[src/rtl/data_mem_pkg.sv]
// Shared types and helpers for the lane-masked data memory.
// Holds the FSM encoding, default geometry and the lane-merge function.
package data_mem_pkg;

    localparam int DATA_W_DEF = 256;
    localparam int LANE_W_DEF = 16;
    localparam int DEPTH_DEF  = 6;
    localparam int ADDR_W_DEF = 3;

    // Widest word the merge helper handles; callers resize in and out of it.
    localparam int MAX_DATA_W = 4096;
    typedef logic [MAX_DATA_W-1:0] wide_t;

    typedef enum logic {
        ST_CLEAR = 1'b0,
        ST_IDLE  = 1'b1
    } state_t;

    // Bits set in bit_mask take new_w, the rest keep old_w.
    function automatic wide_t lane_merge(input wide_t old_w,
                                         input wide_t new_w,
                                         input wide_t bit_mask);
        return (old_w & ~bit_mask) | (new_w & bit_mask);
    endfunction

endpackage

[src/rtl/data_mem_lanes_if.sv]
// Request/response bundle between the datapath and the lane-masked memory.
interface data_mem_lanes_if #(
    parameter int DATA_W = data_mem_pkg::DATA_W_DEF,
    parameter int LANE_W = data_mem_pkg::LANE_W_DEF,
    parameter int ADDR_W = data_mem_pkg::ADDR_W_DEF
);
    localparam int LANES = DATA_W / LANE_W;

    logic [ADDR_W-1:0] pointer;
    logic              write_data;
    logic              read_data;
    logic [DATA_W-1:0] data_to_write;
    logic [LANES-1:0]  lane_mask;
    logic              clear;
    logic [DATA_W-1:0] data;
    logic              data_valid;
    logic              addr_err;
    logic              busy;

    modport master (
        output pointer, write_data, read_data, data_to_write, lane_mask, clear,
        input  data, data_valid, addr_err, busy
    );

    modport slave (
        input  pointer, write_data, read_data, data_to_write, lane_mask, clear,
        output data, data_valid, addr_err, busy
    );

endinterface

[src/rtl/data_mem_clear_seq.sv]
// Zero-sweep sequencer: walks every word index after reset or a clear request
// and reports busy while the sweep owns the array write port.
module data_mem_clear_seq
    import data_mem_pkg::*;
#(
    parameter int DEPTH  = DEPTH_DEF,
    parameter int ADDR_W = ADDR_W_DEF
) (
    input  logic              clk,
    input  logic              reset,
    input  logic              clear,
    output logic              busy,
    output logic              clr_we,
    output logic [ADDR_W-1:0] clr_addr
);

    localparam logic [ADDR_W-1:0] LAST_IDX = ADDR_W'(DEPTH - 1);

    state_t            state, state_nxt;
    logic [ADDR_W-1:0] idx, idx_nxt;

    // NOTE: clocked state uses non-blocking assignments so every register
    // samples the pre-edge values, independent of statement order.
    always_ff @(posedge clk or negedge reset) begin
        if (!reset) begin
            state <= ST_CLEAR;
            idx   <= '0;
        end else begin
            state <= state_nxt;
            idx   <= idx_nxt;
        end
    end

    // NOTE: every output of this block is given a default first, so no path
    // leaves a signal unassigned and no latch is inferred.
    always_comb begin
        state_nxt = state;
        idx_nxt   = idx;
        clr_we    = 1'b0;
        case (state)
            ST_CLEAR: begin
                clr_we = 1'b1;
                if (idx == LAST_IDX) begin
                    state_nxt = ST_IDLE;
                    idx_nxt   = '0;
                end else begin
                    idx_nxt = idx + ADDR_W'(1);
                end
            end
            ST_IDLE: begin
                if (clear) begin
                    state_nxt = ST_CLEAR;
                    idx_nxt   = '0;
                end
            end
            default: state_nxt = ST_CLEAR;
        endcase
    end

    assign busy     = (state == ST_CLEAR);
    assign clr_addr = idx;

endmodule

[src/rtl/data_mem_lanes.sv]
// Lane-masked data memory: DEPTH x DATA_W array, registered read with valid
// strobe, out-of-range detection and a hardware zero sweep.
module data_mem_lanes
    import data_mem_pkg::*;
#(
    parameter int DATA_W = DATA_W_DEF,
    parameter int DEPTH  = DEPTH_DEF,
    parameter int LANE_W = LANE_W_DEF,
    parameter int ADDR_W = ADDR_W_DEF
) (
    input logic              clk,
    input logic              reset,
    data_mem_lanes_if.slave  bus
);

    localparam int LANES = DATA_W / LANE_W;

    logic              busy;
    logic              clr_we;
    logic [ADDR_W-1:0] clr_addr;

    logic              in_range;
    logic              accept;
    logic              wr_ok;
    logic              rd_req;
    logic              err_nxt;
    logic [DATA_W-1:0] bit_mask;
    logic [DATA_W-1:0] rd_word;
    logic [DATA_W-1:0] merged;

    logic [DATA_W-1:0] data_q;
    logic              valid_q;
    logic              err_q;

    logic [DATA_W-1:0] mem [DEPTH];

    data_mem_clear_seq #(
        .DEPTH  (DEPTH),
        .ADDR_W (ADDR_W)
    ) u_clear_seq (
        .clk      (clk),
        .reset    (reset),
        .clear    (bus.clear),
        .busy     (busy),
        .clr_we   (clr_we),
        .clr_addr (clr_addr)
    );

    // A clear request in idle drops any request presented alongside it.
    assign in_range = {1'b0, bus.pointer} < (ADDR_W + 1)'(DEPTH);
    assign accept   = !busy && !bus.clear;
    assign wr_ok    = accept && bus.write_data && in_range;
    assign rd_req   = accept && bus.read_data;
    assign err_nxt  = accept && (bus.write_data || bus.read_data) && !in_range;

    for (genvar k = 0; k < LANES; k++) begin : g_lane
        assign bit_mask[k*LANE_W +: LANE_W] = {LANE_W{bus.lane_mask[k]}};
    end

    assign rd_word = mem[bus.pointer];
    assign merged  = DATA_W'(lane_merge(wide_t'(rd_word),
                                        wide_t'(bus.data_to_write),
                                        wide_t'(bit_mask)));

    // NOTE: the array has no reset; the clear sweep zeroes it instead, which
    // keeps it mappable onto plain RAM without a reset network.
    always_ff @(posedge clk) begin
        if (clr_we) begin
            mem[clr_addr] <= '0;
        end else if (wr_ok) begin
            mem[bus.pointer] <= merged;
        end
    end

    // The read samples the array before this edge's write lands,
    // giving read-before-write on a shared pointer.
    always_ff @(posedge clk or negedge reset) begin
        if (!reset) begin
            data_q  <= '0;
            valid_q <= 1'b0;
            err_q   <= 1'b0;
        end else begin
            valid_q <= rd_req;
            err_q   <= err_nxt;
            if (rd_req) begin
                data_q <= in_range ? rd_word : '0;
            end
        end
    end

    assign bus.data       = data_q;
    assign bus.data_valid = valid_q;
    assign bus.addr_err   = err_q;
    assign bus.busy       = busy;

endmodule

[src/flat_wrapper.sv]
// flat-port wrapper written by rule: the top's interface ports become plain ports
module data_mem_lanes_flat import data_mem_pkg::*;
#(
    parameter int DATA_W = DATA_W_DEF,
    parameter int DEPTH  = DEPTH_DEF,
    parameter int LANE_W = LANE_W_DEF,
    parameter int ADDR_W = ADDR_W_DEF
)
  (clk, reset, bus_pointer, bus_write_data, bus_read_data, bus_data_to_write, bus_lane_mask, bus_clear, bus_data, bus_data_valid, bus_addr_err, bus_busy);
  data_mem_lanes_if #(.DATA_W(DATA_W), .LANE_W(LANE_W), .ADDR_W(ADDR_W)) bus_i ();
  input logic clk;
  input logic reset;
  input wire logic [$bits(bus_i.pointer)-1:0] bus_pointer;
  input wire logic [$bits(bus_i.write_data)-1:0] bus_write_data;
  input wire logic [$bits(bus_i.read_data)-1:0] bus_read_data;
  input wire logic [$bits(bus_i.data_to_write)-1:0] bus_data_to_write;
  input wire logic [$bits(bus_i.lane_mask)-1:0] bus_lane_mask;
  input wire logic [$bits(bus_i.clear)-1:0] bus_clear;
  output wire logic [$bits(bus_i.data)-1:0] bus_data;
  output wire logic [$bits(bus_i.data_valid)-1:0] bus_data_valid;
  output wire logic [$bits(bus_i.addr_err)-1:0] bus_addr_err;
  output wire logic [$bits(bus_i.busy)-1:0] bus_busy;
  assign bus_i.pointer = bus_pointer;
  assign bus_i.write_data = bus_write_data;
  assign bus_i.read_data = bus_read_data;
  assign bus_i.data_to_write = bus_data_to_write;
  assign bus_i.lane_mask = bus_lane_mask;
  assign bus_i.clear = bus_clear;
  assign bus_data = bus_i.data;
  assign bus_data_valid = bus_i.data_valid;
  assign bus_addr_err = bus_i.addr_err;
  assign bus_busy = bus_i.busy;
  data_mem_lanes #(.DATA_W(DATA_W), .DEPTH(DEPTH), .LANE_W(LANE_W), .ADDR_W(ADDR_W)) u_core (.clk(clk), .reset(reset), .bus(bus_i));
endmodule
[config.mk]
export PLATFORM = asap7
export DESIGN_NAME = data_mem_lanes_flat
export DESIGN_NICKNAME = d
export VERILOG_FILES = /design/src/rtl/data_mem_pkg.sv /design/src/rtl/data_mem_lanes_if.sv /design/src/rtl/data_mem_clear_seq.sv /design/src/rtl/data_mem_lanes.sv /design/src/flat_wrapper.sv
export SDC_FILE = /design/constraint.sdc
export NUM_CORES = 2
export LEC_CHECK = 0
export BUFFER_PORTS_ARGS = -buffer_cell BUFx4_ASAP7_75t_R
export CORE_ASPECT_RATIO = 1.4
export CORE_MARGIN = 1
export CORE_UTILIZATION = 62
export CORNER = BC
export DETAILED_ROUTE_END_ITERATION = 16
export PLACE_DENSITY = 0.83
export SLEW_MARGIN = 0
export SYNTH_ARGS = -nofsm -noshare
export SYNTH_HDL_FRONTEND = slang
export SYNTH_SLANG_ARGS = --single-unit
[constraint.sdc]
# times in ps, capacitances in fF
create_clock -name clk -period 250 [get_ports clk]
set_input_delay 37.5 -clock clk [delete_from_list [all_inputs] [get_ports clk]]
set_output_delay 37.5 -clock clk [all_outputs]
set_load 2 [all_outputs]
==> impl_metrics.toml <==
[floorplan]
die_x_um = 40.28
rows = 198
ios = 539
die_area_mm2 = 0.002239
die_height_um = 55.60
initial_core_util_pct = 62.24
coreArea_mm2 = 0.002044

[layout]
final_area_mm2 = 0.001399
area.growth.synth_to_final_pct = 9.938
nNetsFinal = 10730
final_util_pct = 68.42
multi_input_area_um2 = 605.9
diodes = 0
drive_gt1_share_pct = 36.43
nFillCells = 9751
seqCellArea_um2 = 547.2

[worst_setup_path]
crit_path_start_kind = "flop"
cp_data_arrival_time_ps = 338
worstPathRequired_ps = 320
rr_startpoint = "u_core.u_clear_seq.state"
reg2reg_depth = 8
worstSetupPathType = "flop to flop"
crit_path_end_kind = "flop"
reg2reg_slack_ps = -18
r2r_end = "u_core.mem[4][3]"
worstPathMaxFanout = 28

[placed_design]
place.gp.congestion = 0.5743
dp_hpwl_mm = 18.96
port_buffers = 538
place_area_mm2 = 0.001332

[grt]
grt_overflow = 0
grt_pass1_vias = 80200
grt_first_pass_wirelength_mm = 42.08
grt_max_degree = 84
track_usage_pct = 14.19

[power]
peakVddDrop_mv = 21.99
power_density_mw_per_mm2 = 37060
power_mw = 51.83
p_leak_nw = 894.9

[detailed_routing]
wl_per_cell_um = 2.513
drc = 0
via_per_inst = 7.922
num_vias = 87280
wl_mm = 27.69
dr.pass1.iters = 7
drt.antenna.violating_nets = 0
drt_iter0_drc = 2087

[yosys]
ys_ff_latch = 1798
synth_area_mm2 = 0.001272
synth_area_leaders = "DFFHQNx1, NAND2x1, DFFASRHQNx1, OA211x2, NOR2x1"
synthArstFlopShare_pct = 14.57
synth_top_area_share_pct = 35.21
yosys.area.top_type = "DFFHQNx1"
yosysWarnings = 1
yosys.cell_count.top_type = "DFFHQNx1"
synth_flop_cell = "DFFHQNx1"
ys_seq_area_share_pct = 43.02
post_synth.cell_area_avg_um2 = 0.1298
syn_inst = 9803
synth_common_cells = "DFFHQNx1, NAND2x1, INVx1"
synth_cell_type_count = 29

[sta]
min_period_over_period_pct = 107.2
setup_viol_count_final = 494
worst_pin_slew_ps = 210.2
fin_crit_ps = 268.0
rsz0062_at_grt = "true"
maxSlewViolCount = 0
finalWorstSetupSlack_ps = -17.97
maxSlewHeadroom_pct = 34.31
clock.fmax_ghz = 3.732
skew_ps = 13.12
hold_ws_ps = 13.11
hold_violations = 0

[cts]
cts_sinks = 1798
htreeDepth = 3
cts_tree = "done"
clock_latency_ps = 86
cts_made_buffers = 84
clk_pin_slew_worst_paths_ps = 18
cts-root-buf = "BUFx16f"
cts_max_path_buffers = 3

[worst_hold_path]
hold_end = "u_core.mem[0][202]"
hold_class = "input pin to flop"
min_delay_path_depth = 5
hp-start = "bus_data_to_write[202]"

[run_status]
violations = "setup timing"
status = "complete, but fails checks"

[job]
maxCapViolations = 0
-- where the power goes --
group	internal [mW]	leakage [nW]	switching (mW)
Clock	5.41	47.7	3.85
Sequential	18.6	274	3.08
Combinational	11.3	573	9.58
Total	35.3	895	16.5
-- registers in the layout, indices dropped and copies added, names as in the netlist --
name and count:
u_core.u_clear_seq.state 1, u_core.bus.addr_err 1, u_core.mem 1536, u_core.u_clear_seq.clr_addr 3, u_core.bus.data 256, u_core.bus.data_valid 1
-- critical path, stage by stage, from the launching register on --
cell         delay (ps)
DFFASRHQNx1          45
BUFx3                19
NOR2x2               17
BUFx3                18
AND3x4               22
BUFx4f               22
BUFx12f              23
OA211x2              45
AO21x2               22
-- worst max path at each step --
stage                                   startpoint                  to  slack, ps
after floorplan           u_core.u_clear_seq.state  u_core.mem[1][176]         21
after global placement              bus_pointer[1]  u_core.mem[1][254]       -0.4
after detailed placement            bus_pointer[1]  u_core.mem[1][254]         -4
after CTS                 u_core.u_clear_seq.state  u_core.mem[3][246]         -2
after global routing      u_core.u_clear_seq.state    u_core.mem[4][3]        -19
final                     u_core.u_clear_seq.state    u_core.mem[4][3]        -18
-- kinds of logic after synthesis --
logic type / Yosys count / share of synthesized area, %
and+or+nand+nor: 2581 / 17.76
AOI/OAI and AO/OA: 3598 / 29.80
buffers and inverters: 1825 / 9.417
DFF: 1798 / 43.02
other: 1 / 0.003438
-- final cells by class --
cell class | instances | area share [%]
clock buffer | 136 | 3.231
clock inverter | 21 | 0.1939
inverter | 1036 | 3.248
multi-input combinational | 6180 | 43.32
sequential | 1798 | 39.13
tap | 496 | 1.034
tie | 262 | 0.8194
timing repair buffer | 1088 | 9.021
-- stage by stage --
stage               std cells  setup slack, ps  TNS, ps
floorplan               10060            21.44        0
global placement        10720          -0.3710  -0.8140
detailed placement      10720           -4.184   -49.59
CTS                     10970           -2.091   -20.55
global route            11020           -18.90    -3722
finish                  11020           -17.97    -2557
-- layout by cell type, fill, tap and decap left out, drive strengths merged, types with 3 or more instances in the layout --
cell type,n
AO21,1539
NOR2,1026
AND3,5
TIEHI,262
NAND2,1282
AND4,3
DFFHQN,1536
OA21,770
AO22,256
CKINVDC,3
OA211,769
AND2,260
BUF,1224
AOI21,256
INV,1054
DFFASRHQN,262
-- repair_timing --
action                                  4_1_cts  5_1_grt
pin swaps                                     1       20
endpoints found under the setup margin       41      573
hold buffers                                 90        0
gates resized for setup                       8      102
hold endpoints to repair                    368        0
setup buffers                                 1       22
cloned                                        0       23
-- metal layers --
metal	track usage [%]	part of all wire [%]	wire length (µm)	vias up
M4	2.433	11	2985	522
M6	0	0.018	5	0
M1	-	-	-	33340
M7	0	0	0	-
M5	2.212	2.3	626	4
M3	31.67	53	14630	5263
M2	32.33	34	9437	48150
Power figures use the tool's default switching activity.
